## src/rtl/fetch_pkg.sv

```systemverilog
// Shared types for the fetch sequencer: buffer entry, FSM encoding, reset PC default.
package fetch_pkg;

  localparam logic [31:0] DEF_RESET_PC = 32'h0000_0000;

  typedef struct packed {
    logic [31:0] pc;
    logic [31:0] data;
  } fetch_entry_t;

  typedef enum logic [0:0] {
    FETCH = 1'b0,
    DRAIN = 1'b1
  } fetch_state_e;

  function automatic logic [31:0] word_align(input logic [31:0] addr);
    return {addr[31:2], 2'b00};
  endfunction

endpackage

```

## src/rtl/fetch_buf.sv

```systemverilog
// DEPTH-entry FIFO of fetched instructions; flush wins over a same-cycle push.
module fetch_buf
  import fetch_pkg::*;
#(
  parameter int DEPTH = 2
) (
  input  logic                    clk,
  input  logic                    reset_n,
  input  logic                    flush,
  input  logic                    push,
  input  fetch_entry_t            push_entry,
  input  logic                    pop,
  output fetch_entry_t            head,
  output logic [$clog2(DEPTH):0]  occupancy,
  output logic                    full,
  output logic                    empty
);

  localparam int AW = $clog2(DEPTH);
  localparam int CW = AW + 1;
  localparam logic [AW-1:0] PTR_ONE  = AW'(1);
  localparam logic [CW-1:0] CNT_FULL = CW'(DEPTH);
  localparam logic [CW-1:0] CNT_ZERO = CW'(0);

  fetch_entry_t  mem_r [DEPTH];
  logic [AW-1:0] wr_ptr_r;
  logic [AW-1:0] rd_ptr_r;
  logic [CW-1:0] count_r;
  logic          do_push_s;
  logic          do_pop_s;

  assign do_pop_s  = pop && !empty;
  assign do_push_s = push && (!full || do_pop_s);

  // storage, pointers and occupancy
  always_ff @(posedge clk or negedge reset_n) begin
    if (!reset_n) begin
      for (int i = 0; i < DEPTH; i++) mem_r[i] <= '0;
      wr_ptr_r <= '0;
      rd_ptr_r <= '0;
      count_r  <= CNT_ZERO;
    end else if (flush) begin
      wr_ptr_r <= '0;
      rd_ptr_r <= '0;
      count_r  <= CNT_ZERO;
    end else begin
      if (do_push_s) begin
        mem_r[wr_ptr_r] <= push_entry;
        wr_ptr_r        <= wr_ptr_r + PTR_ONE;
      end
      if (do_pop_s) rd_ptr_r <= rd_ptr_r + PTR_ONE;
      count_r <= count_r + {{AW{1'b0}}, do_push_s} - {{AW{1'b0}}, do_pop_s};
    end
  end

  assign head      = mem_r[rd_ptr_r];
  assign occupancy = count_r;
  assign full      = (count_r == CNT_FULL);
  assign empty     = (count_r == CNT_ZERO);

endmodule

```

## src/rtl/fetch_chk.sv

```systemverilog
// Simulation checker: memory must never answer when nothing is in flight.
module fetch_chk #(
  parameter int CW = 2
) (
  input logic          clk,
  input logic          reset_n,
  input logic          imem_rsp_valid,
  input logic [CW-1:0] inflight
);

  rsp_needs_request: assert property (@(posedge clk) disable iff (!reset_n)
    imem_rsp_valid |-> (inflight != '0))
    else $error("imem response arrived with no request in flight");

endmodule

```

## src/rtl/fetch_ctrl.sv

```systemverilog
// Fetch sequencer: credit-limited imem requests, in-order response buffer, redirect squash.
// Optional perf counters (perf_fetched, perf_squashed) when FETCH_PERF_EN is defined.
module fetch_ctrl
  import fetch_pkg::*;
#(
  parameter int          DEPTH    = 2,
  parameter logic [31:0] RESET_PC = DEF_RESET_PC
) (
  input  logic        clk,
  input  logic        reset_n,
  input  logic        redirect_valid,
  input  logic [31:0] redirect_pc,
  output logic        imem_req_valid,
  input  logic        imem_req_ready,
  output logic [31:0] imem_req_addr,
  input  logic        imem_rsp_valid,
  input  logic [31:0] imem_rsp_data,
  output logic        instr_valid,
  input  logic        instr_ready,
  output logic [31:0] instr_pc,
  output logic [31:0] instr_data
`ifdef FETCH_PERF_EN
  ,
  output logic [31:0] perf_fetched,
  output logic [31:0] perf_squashed
`endif
);

  localparam int CW = $clog2(DEPTH) + 1;
  localparam logic [CW-1:0] CNT_ZERO   = CW'(0);
  localparam logic [CW-1:0] CNT_ONE    = CW'(1);
  localparam logic [CW:0]   CREDIT_LIM = (CW + 1)'(DEPTH);
  localparam logic [31:0]   PC_STEP    = 32'd4;

  fetch_state_e  state_r, next_state_s;
  logic [31:0]   fetch_pc_r, rsp_pc_r, target_s;
  logic [CW-1:0] inflight_r, squash_cnt_r, inflight_next_s, squash_next_s, occupancy_s;
  logic [CW:0]   load_s;
  logic          run_r, credit_s, req_hs_s, rsp_s, drop_s, push_s, pop_s, full_s, empty_s;
  fetch_entry_t  head_s, push_entry_s;

  assign target_s = word_align(redirect_pc);
  assign pop_s    = instr_valid && instr_ready;
  // A same-cycle pop frees a slot, which is what sustains one fetch per cycle.
  assign load_s   = {1'b0, inflight_r} + {1'b0, occupancy_s} - {{CW{1'b0}}, pop_s};
  assign credit_s = (load_s < CREDIT_LIM);

  assign imem_req_valid  = run_r && (state_r == FETCH) && credit_s;
  assign imem_req_addr   = fetch_pc_r;
  assign req_hs_s        = imem_req_valid && imem_req_ready;
  assign rsp_s           = imem_rsp_valid && (inflight_r != CNT_ZERO);
  assign drop_s          = rsp_s && (redirect_valid || (squash_cnt_r != CNT_ZERO));
  assign push_s          = rsp_s && !drop_s;
  assign push_entry_s    = '{pc: rsp_pc_r, data: imem_rsp_data};
  assign inflight_next_s = inflight_r + {{(CW-1){1'b0}}, req_hs_s} - {{(CW-1){1'b0}}, rsp_s};

  // squash bookkeeping and FETCH/DRAIN transitions
  always_comb begin
    squash_next_s = squash_cnt_r;
    next_state_s  = state_r;
    if (redirect_valid) begin
      squash_next_s = inflight_next_s;
    end else if (drop_s) begin
      squash_next_s = squash_cnt_r - CNT_ONE;
    end else begin
      squash_next_s = squash_cnt_r;
    end
    case (state_r)
      FETCH: begin
        if (redirect_valid && (squash_next_s != CNT_ZERO)) next_state_s = DRAIN;
        else next_state_s = FETCH;
      end
      DRAIN: begin
        if (squash_next_s != CNT_ZERO) next_state_s = DRAIN;
        else next_state_s = FETCH;
      end
      default: next_state_s = FETCH;
    endcase
  end

  // state, PCs and counters
  always_ff @(posedge clk or negedge reset_n) begin
    if (!reset_n) begin
      state_r      <= FETCH;
      run_r        <= 1'b0;
      fetch_pc_r   <= RESET_PC;
      rsp_pc_r     <= RESET_PC;
      inflight_r   <= CNT_ZERO;
      squash_cnt_r <= CNT_ZERO;
    end else begin
      state_r      <= next_state_s;
      run_r        <= 1'b1;
      inflight_r   <= inflight_next_s;
      squash_cnt_r <= squash_next_s;
      if (redirect_valid) begin
        fetch_pc_r <= target_s;
        rsp_pc_r   <= target_s;
      end else begin
        if (req_hs_s) fetch_pc_r <= fetch_pc_r + PC_STEP;
        if (push_s) rsp_pc_r <= rsp_pc_r + PC_STEP;
      end
    end
  end

  fetch_buf #(.DEPTH(DEPTH)) u_buf (
    .clk        (clk),
    .reset_n    (reset_n),
    .flush      (redirect_valid),
    .push       (push_s),
    .push_entry (push_entry_s),
    .pop        (pop_s),
    .head       (head_s),
    .occupancy  (occupancy_s),
    .full       (full_s),
    .empty      (empty_s)
  );

  assign instr_valid = !empty_s;
  assign instr_pc    = head_s.pc;
  assign instr_data  = head_s.data;

  fetch_chk #(.CW(CW)) u_chk (
    .clk            (clk),
    .reset_n        (reset_n),
    .imem_rsp_valid (imem_rsp_valid),
    .inflight       (inflight_r)
  );

`ifdef FETCH_PERF_EN
  logic [31:0] flushed_s;
  assign flushed_s = redirect_valid ? 32'(occupancy_s - {{(CW-1){1'b0}}, pop_s}) : 32'd0;

  // delivered and squashed instruction counters
  always_ff @(posedge clk or negedge reset_n) begin
    if (!reset_n) begin
      perf_fetched  <= 32'd0;
      perf_squashed <= 32'd0;
    end else begin
      perf_fetched  <= perf_fetched + {31'd0, pop_s};
      perf_squashed <= perf_squashed + {31'd0, drop_s} + flushed_s;
    end
  end
`endif

endmodule

```

## config.mk

```make
export PLATFORM = asap7
export DESIGN_NAME = fetch_ctrl
export DESIGN_NICKNAME = d
export VERILOG_FILES = /design/src/rtl/fetch_pkg.sv /design/src/rtl/fetch_buf.sv /design/src/rtl/fetch_chk.sv /design/src/rtl/fetch_ctrl.sv
export SDC_FILE = /design/constraint.sdc
export NUM_CORES = 1
export LEC_CHECK = 0
export BUFFER_PORTS_ARGS = -buffer_cell BUFx2_ASAP7_75t_R
export CORE_UTILIZATION = 31
export CORNER = TC
export DETAILED_ROUTE_END_ITERATION = 8
export HOLD_SLACK_MARGIN = 15.0
export SKIP_CTS_REPAIR_TIMING = 1
export SLEW_MARGIN = 20
export SYNTH_ARGS = -nofsm -noshare
export SYNTH_HDL_FRONTEND = slang
export SYNTH_SLANG_ARGS = --single-unit
```

## constraint.sdc

```tcl
# times in ps, capacitances in fF
create_clock -name clk -period 390 [get_ports clk]
set_clock_uncertainty 15 [all_clocks]
set_input_delay 19.5 -clock clk [delete_from_list [all_inputs] [get_ports clk]]
set_output_delay 19.5 -clock clk [all_outputs]
set_load 5 [all_outputs]
```

; ---- Word level (Yosys, flattened, before mapping)
; Cells that the tools add are included.
[word_totals]
out_inout_bits = 98
reg_bits = 202
in_bits = 70
elab_cells = 78
[classes]
n_reduce_logical = 25
n_lt_le_gt_ge = 4
n_bitwise = 4
n_addsub = 11
eq_ne = 1
muxes = 20
[ops]
columns = op, count
row1 = two-way mux 64 bit, 4
row2 = bitwise mux 128 bit, 1
row3 = two-way mux 32 bit, 4
row4 = "adder 32 x 3 -> 32 bit, second input constant", 2
row5 = demux 64 bit (select 1 bit), 1
row6 = nonzero test 2 bit, 7
row7 = logical AND 1 bit, 11
row8 = two-way mux 1 bit, 6
row9 = two-way mux 2 bit, 3
row10 = adder 2 x 1 -> 2 bit, 2
row11 = ">= comparator 2 bit, second input constant", 2
row12 = inverter 1 -> 2 bit, 2
row13 = subtractor 2 x 1 -> 2 bit, 2
row14 = adder 2 x 2 -> 3 bit, 1
row15 = logical NOT 1 bit, 3
row16 = "less-than comparator 3 x 2 -> 1 bit, second input constant", 1
row17 = subtractor 3 x 1 -> 3 bit, 1
row18 = "adder 1 bit, second input constant", 2
row19 = "== test 2 bit, second input constant", 1
row20 = logical NOT 2 bit, 1
row21 = logical OR 1 bit, 2
row22 = "less-than comparator 2 x 1 -> 1 bit, second input constant", 1
row23 = inverter 1 bit, 2
row24 = case mux 1 bit (2 select lines), 1
row25 = 2 further kinds, 2

; ---- Depth between registers and ports, before layout
; Gate-level depths: netlist (run 1).
[logic_depth]
word_depth = 14
ltp_mapped = 9
ltp_nobuf = 6

; ---- By module
; From an unflattened synthesis (run 1), not the netlist that was laid out.
[hier_totals]
hier_cells = 1135
hier_area_um2 = 164.681
[by_module_without_submodules]
columns = mod, cells_per_inst, area_each_um2, seq_area_each_um2, instances
row1 = fetch_buf, 665, 101.798, 50.039, 1
row2 = fetch_ctrl, 470, 62.884, 25.019, 1

; ---- Least setup slack after synthesis (run 1)
; No wires, ideal clock.
[synth_path]
kind = reg-to-reg
startpoint = reg rsp_pc_r[3]
endpoint = reg rsp_pc_r[31]
synth_period_minus_slack_ps = 359.3
setup_ps = 18.8
stages_incl_launch_ff = 7
path_slack_ps = 30.7
t_arrival_ps = 325.5
path_buffers = 0
t_required_ps = 356.2
cell_sequence = DFFASRHQNx1 -> OR5x1 -> OR5x1 -> OR2x2 -> OR5x1 -> XOR2x2 -> AO21x2
[synth_between]
elab_chain_cells = 3
[synth_rtl]
columns = element, line
row1 = "start, declared", fetch_ctrl.sv:36  ; logic [31:0] fetch_pc_r, rsp_pc_r, target_s;
row2 = "start signal, assigned", fetch_ctrl.sv:97  ; rsp_pc_r <= target_s;
row3 = "start signal, assigned", fetch_ctrl.sv:100  ; if (push_s) rsp_pc_r <= rsp_pc_r + PC_STEP;
row4 = adder 32 x 3 -> 32 bit, fetch_ctrl.sv:100
row5 = two-way mux 32 bit, fetch_ctrl.sv:100
row6 = two-way mux 32 bit, fetch_ctrl.sv:95  ; if (redirect_valid) begin
; No other way between the ends. The select of a mux whose other input is x is not followed.
; A chain may end at the register's enable or synchronous reset.

; ---- Worst setup path in the final report (run 1)
[layout_path]
startpoint = reg u_buf.rd_ptr_r
endpoint = out instr_data[21]
[layout_between]
elab_chain_cells = 4
[layout_rtl]
columns = element, line
row1 = "start, declared", fetch_buf.sv:27  ; logic [AW-1:0] rd_ptr_r;
row2 = "start signal, assigned", fetch_buf.sv:51  ; if (do_pop_s) rd_ptr_r <= rd_ptr_r + PTR_ONE;
row3 = inverter 1 -> 2 bit (implied by the code), fetch_buf.sv:56  ; assign head = mem_r[rd_ptr_r];
row4 = two-way mux 64 bit (implied by the code) (3 in series), fetch_buf.sv:56
row5 = "end, declared", fetch_ctrl.sv:21  ; output logic [31:0] instr_data
; No other way between the ends. The select of a mux whose other input is x is not followed.

==> summary.md, run 1 <==
| Metric | Value |
|---|---|
| DRC errors left | `0` |
| CTS Buf Count | `17` |
| Minimum clock period | `about 390 ps` |
| Placement Cell Area | `roughly 170 um2` |
| Layer with the highest usage | `M2` |
| Initial Utilization | `31.30%` |
| M2 Usage GRT | `17.43%` |
| Design Power | `2.662 mW` |
| Async set-reset flop share out of synthesis | `100.0%` |
| Cells along the critical path | `BUFx24 -> NAND2x1 -> OA21x2 -> BUFx2` |
| Die H | `24.03 um` |
| Worst vdd ir | `0.007914 V` |
| P_leak | `around 150 nW` |
| Clock Tree Root | `BUFx8` |
| Yosys reg bits | `194` |
| Post-Syn Area | `about 150 um2` |
| Critical path arrival | `351 ps` |
| Setup crit end | `instr_data[21]` |
| Slew HR | `about 34%` |
| Reg clk slew, reported paths | `between 10 and 15 ps` |
| Seq. cell area | `approximately 74 um2` |
| Antenna Nets Post-Route | `0` |
| Crit path max fanout | `122` |
| Area grow syn2layout | `35.71%` |
| Ports | `168` |
| First-pass GRT wire length | `between 5000 and 6000 um` |
| DP Worst Slack | `around 25 ps` |
| Cell variety after synth | `32` |
| Reg2reg setup slack | `between 9 and 10 ps` |
| Multi-input logic area | `67.30 um2` |
| Core area | `approximately 480 um2` |
| Crit. Startpoint | `u_buf.rd_ptr_r$_DFFE_PN0P_` |
| HP Class | `primary input to flop` |
| Critical path depth | `4` |
| Vias/cell | `about 6.3` |
| Max Buffers Root-to-Sink | `2` |
| Via count | `~12k` |
| GP Congestion | `0.5443` |
| Slew Viols, Final | `0` |
| CP required | `356 ps` |
| CTS Sinks | `194` |
| # setup viols final | `0` |
| Crit end category | `output pin` |
| Post-route cell area | `204.2 um2` |
| Area contributors post-synth | `DFFASRHQNx1 49%, OA21x2 7.3%, NAND2x1 6.5%` |
| Violated checks | `negative hold slack` |
| # diodes | `0` |
| Post-synth top flop | `DFFASRHQNx1` |
| Pwr/cell area | `13040 mW/mm2` |
| Max-cap check violation count | `0` |
| Port bufs | `161` |
| Setup ws final | `between 4 and 5 ps` |
| Syn avg cell area | `0.1441 um2` |
| Post-synth top area share | `48.88%` |
| Fill count | `2301` |
| Total routed wirelength | `around 3600 um` |
| First-pass detailed-route iteration total | `3` |
| Reg-to-reg endpoint | `rsp_pc_r[27]$_DFFE_PN0P_` |
| Crit path launch type | `flop` |
| Final period utilization | `98.97%` |
| CTS tree | `built` |
| R2R depth | `7` |
| Crit-path leading delay family | `flip-flops` |
| Fmax | `about 2600 MHz` |
| Global-route usage over all layers | `7.027%` |
| Crit Path Category | `flop to output pin` |
| M3 Use GR | `between 10% and 20%` |
| Die width | `24.03 um` |
| Final Util | `42.48%` |
| Nets@finish | `1764` |
| Area leader, netlist | `DFFASRHQNx1` |
| Rows | `81` |
| Hold_ws | `-35.36 ps` |
| Cell count after synthesis | `1044` |
| GRT overflow | `0` |
| Sequential area share after synthesis | `between 40% and 50%` |
| CP bufs+invs | `2` |
| Vias in the first global route | `about 9.3k` |
| Worst R2R Start | `rsp_pc_r[6]$_DFFE_PN0P_` |
| CP max stage delay | `79 ps` |
| Final Hold Viols | `9` |
| Result of the run | `finished, violations left` |
| Htree depth | `4` |
| Share of post-route cells with drive strength above 1 | `46.54%` |
| Routed len/inst | `about 1.9 um` |
| Detailed placement HPWL | `2325 um` |
| Initial DRC Count | `199` |
| Die Footprint | `577.4 um2` |
| Synth warnings | `1` |
| M4 usage | `2.767%` |
| Clock latency on the worst-skew pair | `between 80 and 90 ps` |
| Slowest CP cell | `DFFASRHQNx1` |
| Largest net degree at the start of global routing | `123` |
| Tightest Pin Transition | `211.6 ps` |
[flip-flops by register name (all words and copies together) (netlist names)]
name,cells
u_buf.mem_r,124
imem_req_addr,30
rsp_pc_r,30
inflight_r,2
squash_cnt_r,2
u_buf.occupancy,2
run_r,1
state_r,1
u_buf.rd_ptr_r,1
u_buf.wr_ptr_r,1
[synthesized netlist by cell type, drive strengths merged, types with 8 or more instances]
library cell / count
OR3: 29
XOR2: 15
NOR2: 47
AOI21: 31
DFFASRHQN: 194
OR5: 8
OR2: 14
AND3: 21
AND4: 16
OAI21: 13
OR4: 14
NAND2: 111
AND2: 86
AO21: 106
OA21: 108
INV: 108
BUF: 67
XNOR2: 32
[worst min path at each step]
stage | from | to | slack [ps] | cells after the start
finish | redirect_pc[5] | imem_req_addr[5]$_DFFE_PN0P_ | -35 | 3
global route | redirect_pc[5] | imem_req_addr[5]$_DFFE_PN0P_ | -40 | 3
CTS | reset_n | u_buf.mem_r[3]$_DFFE_PN0P_ | -83 | 1
detailed placement | reset_n | u_buf.mem_r[3]$_DFFE_PN0P_ | 8 | 1
global placement | reset_n | u_buf.mem_r[3]$_DFFE_PN0P_ | 8 | 1
floorplan | reset_n | imem_req_addr[10]$_DFFE_PN0P_ | -17 | 0
[cells in the final DEF (no fill, tap or decap), drive strengths merged, types with 15 or more instances in the layout]
master,instances
AO21,106
DFFASRHQN,194
NOR2,47
TIEHI,195
AND3,21
NAND2,111
BUF,519
INV,117
AND2,86
OA21,108
XOR2,15
AND4,16
OR3,29
XNOR2,32
AOI21,31
[worst reg2reg max path, stage by stage (launching register included)]
cell	delay [ps]
DFFASRHQNx1	61
OR5x1	64
OR5x1	63
OR2x2	40
OR4x1	44
XOR2x2	35
OA21x2	20
BUFx2	19
[cell families (layout without fill, tap and decap cells)]
| kind of cell | after synthesis | in the layout | synth area share (%) |
|---|---|---|---|
| buffers and inverters | 175 | 639 | 6.444 |
| AND/OR/NAND/NOR | 357 | 357 | 21.56 |
| flip-flops | 194 | 194 | 48.88 |
| other | 2 | 199 | 0.05815 |
| AO/OA/AOI/OAI | 269 | 270 | 18.03 |
| XOR/XNOR | 47 | 47 | 5.020 |
[through the flow]
step	setup TNS, ps	hold slack [ps]	std cells
floorplan	0	-16.66	1241
global placement	0	7.929	1523
detailed placement	0	8.269	1523
CTS	0	-83.06	1554
global route	-0.1169	-40.09	1868
finish	0	-35.36	1868
[layout make-up]
| type | instances | share of cell area [%] |
|---|---|---|
| sequential | 194 | 36.02 |
| multi-input combinational | 674 | 32.96 |
| timing repair buffer | 500 | 18.47 |
| tie | 199 | 4.263 |
| clock buffer | 19 | 2.771 |
| inverter | 108 | 2.321 |
| tap | 162 | 2.314 |
| clock inverter | 12 | 0.8855 |
[power by group]
part / internal (mW) / switching, mW / total [mW]
Sequential: 0.797 / 0.135 / 0.932
Combinational: 0.541 / 0.605 / 1.15
Clock: 0.324 / 0.260 / 0.584
Total: 1.66 / 1.00 / 2.66
[layer usage]
layer / wire length (um) / part of all wire [%] / vias up
M1: - / - / 4505
M2: 1498 / 42 / 6504
M3: 1674 / 46 / 585
M4: 341 / 9.5 / 82
M5: 91 / 2.5 / 0
M6: 0 / 0 / 0
M7: 0 / 0 / -
(Power assumes the default switching activity.)
==> run 2, diff against run 1 <==
CTS_BUF_LIST = BUFx16f_ASAP7_75t_R   (was default)
PLACE_DENSITY_LB_ADDON = 0.12   (was default)
SYNTH_HIERARCHICAL = 1   (was default)
SYNTH_MINIMUM_KEEP_SIZE = 0   (was default)
==> run 2 against run 1 <==
Net effect: worst setup slack worse by 22 ps; via count is 8.3% higher; clock power down 3%; sequential cell count grew 4; die area is 8.6% higher; fmax is 5.5% lower; synthesized cell count is 8.6% higher; critical path depth increased by 5; synthesized area up 9.4%; first-iteration DRC count up 43%; sequential power fell by 12%; the run ends with negative setup slack unresolved; largest cell class unchanged.
==> summary.md, run 2 <==
| Metric | Value |
|---|---|
| DRC errors left | `0 (unchanged)` |
| Most flops, register | `u_buf/mem_r (was u_buf.mem_r)` |
| CTS Buf Count | `17 (unchanged)` |
| Die Footprint | `627.1 um2 (was 577.4 um2)` |
| Crit path launch type | `flop (unchanged)` |
| Clock power frac | `23.2% (was 21.9%)` |
| Setup ws final | `-18.47 ps (was 4.029 ps)` |
| Via count | `12.64k (was 11.68k)` |
| Max reg flops | `128 (was 124)` |
| Fmax | `2448 MHz (was 2591 MHz)` |
| Synth warnings | `33 (was 1)` |
| Fill count | `2815 (was 2301)` |
| Commonest non-fill, non-tap cell in the layout | `BUFx2 (unchanged)` |
| Routed len/inst | `2.190 um (was 1.930 um)` |
| CTS Sinks | `198 (was 194)` |
| Die width | `25.04 um (was 24.03 um)` |
| Share of post-route cells with drive strength above 1 | `45.88% (was 46.54%)` |
| Most frequent cells in the layout | `381 x BUFx2, 199 x TIEHIx1, 198 x DFFASRHQNx1 (was 472 x BUFx2, 195 x TIEHIx1, 194 x DFFASRHQNx1)` |
| Antenna Nets Post-Route | `0 (unchanged)` |
| # setup viols final | `15 (was 0)` |
| Core area | `527.9 um2 (was 480.7 um2)` |
| Post-Syn Area | `164.6 um2 (was 150.5 um2)` |
| Crit Path Category | `flop to output pin (unchanged)` |
| Largest net degree at the start of global routing | `130 (was 123)` |
| Total routed wirelength | `4196 um (was 3606 um)` |
| Area grow syn2layout | `28.71% (was 35.71%)` |
| Rows | `85 (was 81)` |
| Ports | `168 (unchanged)` |
| Minimum clock period | `408.5 ps (was 386.0 ps)` |
| Sw Pwr | `0.9021 mW (was 1.000 mW)` |
| Pwr/cell area | `11520 mW/mm2 (was 13040 mW/mm2)` |
| Tightest Pin Transition | `226.1 ps (was 211.6 ps)` |
| Clock Tree Root | `BUFx16f (was BUFx8)` |
| Worst vdd ir | `0.003737 V (was 0.007914 V)` |
| Htree depth | `4 (unchanged)` |
| Critical path arrival | `374 ps (was 351 ps)` |
| Crit end category | `output pin (unchanged)` |
| CP required | `356 ps (about the same)` |
| Initial DRC Count | `284 (was 199)` |
| Cell count after synthesis | `1134 (was 1044)` |
| Slew HR | `29.35% (was 33.89%)` |
| Final period utilization | `104.7% (was 98.97%)` |
| Clock latency on the worst-skew pair | `66 ps (was 83 ps)` |
| Final Hold Viols | `0 (was 9)` |
| Die H | `25.04 um (was 24.03 um)` |
| Detailed placement HPWL | `2733 um (was 2325 um)` |
| Placement Cell Area | `188.3 um2 (was 173.7 um2)` |
| Design Power | `2.441 mW (was 2.662 mW)` |
| Post-route cell area | `211.8 um2 (was 204.2 um2)` |
| Combinational power share | `43.0% (about the same)` |
| DP Worst Slack | `8.987 ps (was 24.75 ps)` |
| First-pass detailed-route iteration total | `4 (was 3)` |
| Cell Count Post-Placement | `1660 (was 1523)` |
| GP Congestion | `0.5414 (was 0.5443)` |
| Vias/cell | `6.598 (was 6.251)` |
| GRT overflow | `0 (unchanged)` |
| Reg clk slew, reported paths | `14 ps (was 15 ps)` |
| Nets@finish | `1804 (was 1764)` |
| HP Class | `primary input to asynchronous set/reset pin (was primary input to flop)` |
| Initial Utilization | `31.18% (was 31.30%)` |
| Vias in the first global route | `10.69k (was 9291)` |
| Max-cap check violation count | `0 (unchanged)` |
| First-pass GRT wire length | `6051 um (was 5108 um)` |
| # diodes | `0 (unchanged)` |
| Finished Layout Cells | `1916 (was 1868)` |
| Max Buffers Root-to-Sink | `2 (unchanged)` |
| Global-route usage over all layers | `7.898% (was 7.027%)` |
| Sequential share of power | `33.7% (was 35.0%)` |
| Internal power | `1.538 mW (was 1.661 mW)` |
| Syn avg cell area | `0.1451 um2 (was 0.1441 um2)` |
| Slew Viols, Final | `0 (unchanged)` |
| Final setup TNS | `-116.2 ps (was 0 ps)` |
| P_leak | `156.6 nW (was 148.7 nW)` |
| RSZ-0062 raised after global routing | `yes` |
| Switching share of power | `36.96% (was 37.58%)` |
| Port bufs | `163 (was 161)` |
| Result of the run | `finished, violations left (unchanged)` |
| Violated checks | `negative setup slack (was negative hold slack)` |
| CTS tree | `built (unchanged)` |
| Crit path max fanout | `5 (was 122)` |
## run 2: worst max-delay path, stage by stage, from the launching register on
cell         delay, ps
DFFASRHQNx1         76
AND2x4              35
OA211x2             32
OA211x2             31
OR3x1               36
BUFx6f              21
BUFx6f              16
INVx2                5
AND4x1              29
BUFx3               25
## run 2: through the flow
step / utilization [%] / hold WS, ps
2_1_floorplan: - / -16.66
3_3_place_gp: 35.67 / 26.60
3_5_place_dp: 35.67 / 24.93
4_1_cts: 36.94 / -49.88
5_1_grt: 40.13 / 15.08
6_report: 40.13 / 15.21
## run 2: path summary, 6_finish.rpt
path	slack [ps]	cells after the start	from	end
worst max-delay path	-18	9	u_buf/occupancy[0]$_DFF_PN0_	imem_req_valid
worst min-delay path	15	5	reset_n	u_buf/mem_r[121]$_DFFE_PN0P_
worst max register to register	-17	9	u_buf/occupancy[0]$_DFF_PN0_	imem_req_addr[16]$_DFFE_PN0P_
worst min register to register	51	1	state_r$_DFF_PN0_	state_r$_DFF_PN0_
max in group asynchronous	267	6	reset_n	u_buf/mem_r[26]$_DFFE_PN0P_
min in group clk	18	5	imem_rsp_data[27]	u_buf/mem_r[91]$_DFFE_PN0P_
## run 2: cell type report
class                           instances  area (um2)  share of cell area, %
Tie cell                              205       8.967                  4.233
Clock buffer                           17       5.453                  2.574
Clock inverter                         14       1.268                 0.5988
Tap cell                              170       4.957                  2.340
Inverter                              153       6.838                  3.228
Multi-Input combinational cell        705       73.54                  34.71
Timing Repair Buffer                  454       35.76                  16.88
Sequential cell                       198       75.06                  35.43
## run 2: power groups by stage
| stage | clock (mW) | combinational, mW | sequential [mW] |
|---|---|---|---|
| 3_5_place_dp | 0 | 0.969 | 0.834 |
| 2_1_floorplan | 0 | 0.740 | 0.827 |
| 3_3_place_gp | 0 | 0.967 | 0.832 |
| 4_1_cts | 0.579 | 0.972 | 0.824 |
| 5_1_grt | 0.598 | 1.10 | 0.833 |
| 6_report | 0.567 | 1.05 | 0.823 |
## run 2: metal layers
| metal | GRT usage, % | vias to the layer above | wire [um] |
|---|---|---|---|
| M2 | 19.34 | 7235 | 1816 |
| M7 | 0 | - | 0 |
| M3 | 15.08 | 537 | 2004 |
| M1 | - | 4797 | - |
| M4 | 2.491 | 72 | 296 |
| M6 | 0 | 0 | 0 |
| M5 | 1.856 | 0 | 80 |
==> run 3, diff against run 2 <==
ABC_AREA = 1   (was default)
==> run 3 against run 2 <==
Net effect: the flow now finishes without violations; sequential power is 21% higher; first-iteration DRC count decreased by 35%; core utilization fell by 0.37 points; final cell count down 0.42%; wire length shrank 8.1%; critical endpoint is now imem_req_addr[18]$_DFFE_PN0P_; fmax grew 9.2%; synthesized cell count up 1.4%.
==> summary.md, run 3 <==
| Metric | Value |
|---|---|
| Result of the run | `completed (was finished, violations left)` |
| Clock latency on the worst-skew pair | `68 ps (was 66 ps)` |
| Area contributors post-synth | `DFFASRHQNx1 45%, OAI21x1 7.3%, NOR2x1 7.0%` |
| Finished Layout Cells | `1908 (was 1916)` |
| Detailed placement HPWL | `2655 um (was 2733 um)` |
| Commonest cells in the netlist | `198 x DFFASRHQNx1, 134 x NOR2x1, 122 x NAND2x1, 104 x OAI21x1, 93 x AND2x2` |
| Worst vdd ir | `0.003756 V (was 0.003737 V)` |
| DRC errors left | `0 (unchanged)` |
| Wl on M2 | `1763 um (was 1816 um)` |
| CTS Buf Count | `17 (unchanged)` |
| Syn avg cell area | `0.1455 um2 (was 0.1451 um2)` |
| HP Class | `primary input to asynchronous set/reset pin (unchanged)` |
| Clock Tree Root | `BUFx16f (unchanged)` |
| Largest net degree at the start of global routing | `70 (was 130)` |
| CP required | `419 ps (was 356 ps)` |
| Rows | `85 (unchanged)` |
| Antenna Nets Post-Route | `0 (unchanged)` |
| Tightest Pin Transition | `212.6 ps (was 226.1 ps)` |
| Design Power | `2.684 mW (was 2.441 mW)` |
| Max reg flops | `128 (unchanged)` |
| Vias/cell | `6.313 (was 6.598)` |
| Cell Count Post-Placement | `1657 (was 1660)` |
| Global-route usage over all layers | `7.232% (was 7.898%)` |
| Crit path launch type | `flop (unchanged)` |
| Final period utilization | `95.92% (was 104.7%)` |
| Yosys reg bits | `198` |
| Most frequent cells in the layout | `387 x BUFx2, 199 x TIEHIx1, 198 x DFFASRHQNx1 (was 381 x BUFx2, 199 x TIEHIx1, 198 x DFFASRHQNx1)` |
| Routed len/inst | `2.021 um (was 2.190 um)` |
| Port bufs | `163 (unchanged)` |
| M4 WL | `227 um (was 296 um)` |
| Fill count | `2721 (was 2815)` |
| Most flops, register | `u_buf/mem_r (unchanged)` |
| Initial DRC Count | `185 (was 284)` |
| Core area | `531.7 um2 (was 527.9 um2)` |
| # diodes | `0 (unchanged)` |
| Placement Cell Area | `188.9 um2 (was 188.3 um2)` |
| Max Buffers Root-to-Sink | `2 (unchanged)` |
| Vias in the first global route | `10.18k (was 10.69k)` |
| Max-cap check violation count | `0 (unchanged)` |
| GP Congestion | `0.5372 (was 0.5414)` |
| Slew Viols, Final | `0 (unchanged)` |
| Reg2reg setup slack | `16 ps (was -17 ps)` |
| Post-Syn Area | `167.3 um2 (was 164.6 um2)` |
| Cell variety after synth | `39` |
| RSZ-0062 raised after global routing | `no (was yes)` |
| Slew HR | `33.57% (was 29.35%)` |
| Async set-reset flop share out of synthesis | `100.0%` |
| Minimum clock period | `374.1 ps (was 408.5 ps)` |
| Nets@finish | `1801 (was 1804)` |
| Die width | `25.23 um (was 25.04 um)` |
| Die H | `25.23 um (was 25.04 um)` |
| Final Hold Viols | `0 (unchanged)` |
| First-pass detailed-route iteration total | `4 (unchanged)` |
| CTS tree | `built (unchanged)` |
| Final Util | `39.76% (was 40.13%)` |
| Reg-to-reg endpoint | `imem_req_addr[18]$_DFFE_PN0P_ (was imem_req_addr[16]$_DFFE_PN0P_)` |
| P_leak | `150.9 nW (was 156.6 nW)` |
| Hold_ws | `14.30 ps (was 15.21 ps)` |
| Total routed wirelength | `3857 um (was 4196 um)` |
| Cell count after synthesis | `1150 (was 1134)` |
| Worst R2R Start | `u_buf/occupancy[0]$_DFF_PN0_ (unchanged)` |
| Htree depth | `4 (unchanged)` |
| Synth warnings | `33 (unchanged)` |
| Crit path max fanout | `30 (was 5)` |
| Ports | `168 (unchanged)` |
| GRT overflow | `0 (unchanged)` |
| # setup viols final | `0 (was 15)` |
| Post-synth top area share | `44.87%` |
| CTS Sinks | `198 (unchanged)` |
| First-pass GRT wire length | `5744 um (was 6051 um)` |
| Post-synth top flop | `DFFASRHQNx1` |
| Via count | `12.05k (was 12.64k)` |
| Die Footprint | `636.6 um2 (was 627.1 um2)` |
| Initial Utilization | `31.47% (was 31.18%)` |
| Most common cell in the netlist | `DFFASRHQNx1` |
| Commonest non-fill, non-tap cell in the layout | `BUFx2 (unchanged)` |
| Area leader, netlist | `DFFASRHQNx1` |
| Share of post-route cells with drive strength above 1 | `38.32% (was 45.88%)` |
| M3 WL post-DR | `1786 um (was 2004 um)` |
| Crit Path Category | `flop to flop (was flop to output pin)` |
| Crit end category | `flop (was output pin)` |
| Sequential area share after synthesis | `44.87%` |
| Setup ws final | `15.89 ps (was -18.47 ps)` |
| Pwr/cell area | `12700 mW/mm2 (was 11520 mW/mm2)` |
| DP Worst Slack | `6.932 ps (was 8.987 ps)` |
| Fmax | `2673 MHz (was 2448 MHz)` |
| Critical path arrival | `403 ps (was 374 ps)` |
| Area grow syn2layout | `26.35% (was 28.71%)` |
| Final setup TNS | `0 ps (was -116.2 ps)` |
| Post-route cell area | `211.4 um2 (was 211.8 um2)` |
| R2R depth | `12 (was 9)` |
| Reg clk slew, reported paths | `13 ps (was 14 ps)` |
==> run 3: worst max path at each step <==
stage	start	to	slack, ps	depth (start not counted)
global route	inflight_r[0]$_DFF_PN0_	u_buf/mem_r[51]$_DFFE_PN0P_	2	11
detailed placement	u_buf/occupancy[0]$_DFF_PN0_	imem_req_addr[26]$_DFFE_PN0P_	7	13
CTS	u_buf/occupancy[0]$_DFF_PN0_	imem_req_addr[26]$_DFFE_PN0P_	9	13
global placement	u_buf/occupancy[0]$_DFF_PN0_	imem_req_addr[26]$_DFFE_PN0P_	7	13
floorplan	u_buf/occupancy[0]$_DFF_PN0_	imem_req_addr[31]$_DFFE_PN0P_	2	13
finish	u_buf/occupancy[0]$_DFF_PN0_	imem_req_addr[18]$_DFFE_PN0P_	16	12
==> run 3: final cells by class <==
| cell class | instances | area (um2) | share of cell area, % |
|---|---|---|---|
| Tap cell | 170 | 4.957 | 2.345 |
| Multi-Input combinational cell | 786 | 79.48 | 37.60 |
| Inverter | 99 | 4.578 | 2.166 |
| Sequential cell | 198 | 75.06 | 35.51 |
| Clock inverter | 9 | 0.5832 | 0.2759 |
| Tie cell | 205 | 8.967 | 4.242 |
| Timing Repair Buffer | 424 | 32.29 | 15.28 |
| Clock buffer | 17 | 5.453 | 2.580 |
==> run 3: cells by family after synthesis <==
kind of cell | Yosys count | synth area share [%]
XOR/XNOR | 21 | 2.013
buffers and inverters | 163 | 7.582
other | 3 | 0.07844
AO/OA/AOI/OAI | 342 | 22.35
AND/OR/NAND/NOR | 423 | 23.11
flip-flops | 198 | 44.87
==> run 3: power by group <==
group,switching (mW),internal [mW]
sequential,0.158,0.835
combinational,0.647,0.503
clock,0.235,0.304
==> run 3: worst max-delay path, cell delays in order (launching register included) <==
cell and delay (ps):
DFFASRHQNx1 78, AND2x4 37, INVx4 11, NAND3x1 10
AOI21x1 18, OAI21x1 13, NAND2x1 17, NOR2x2 22
NAND2x2 24, NAND2x2 14, BUFx6f 32, OA21x2 34
NAND2x1 12
==> run 3: per-layer routing <==
metal  up-vias  track usage, %  share of wire (%)
M3         408           12.88                 46
M1        4680               -                  -
M4          83           2.835                5.9
M2        6874           18.33                 46
M7           -               0                  0
M6           0               0                  0
M5           0           1.666                2.1
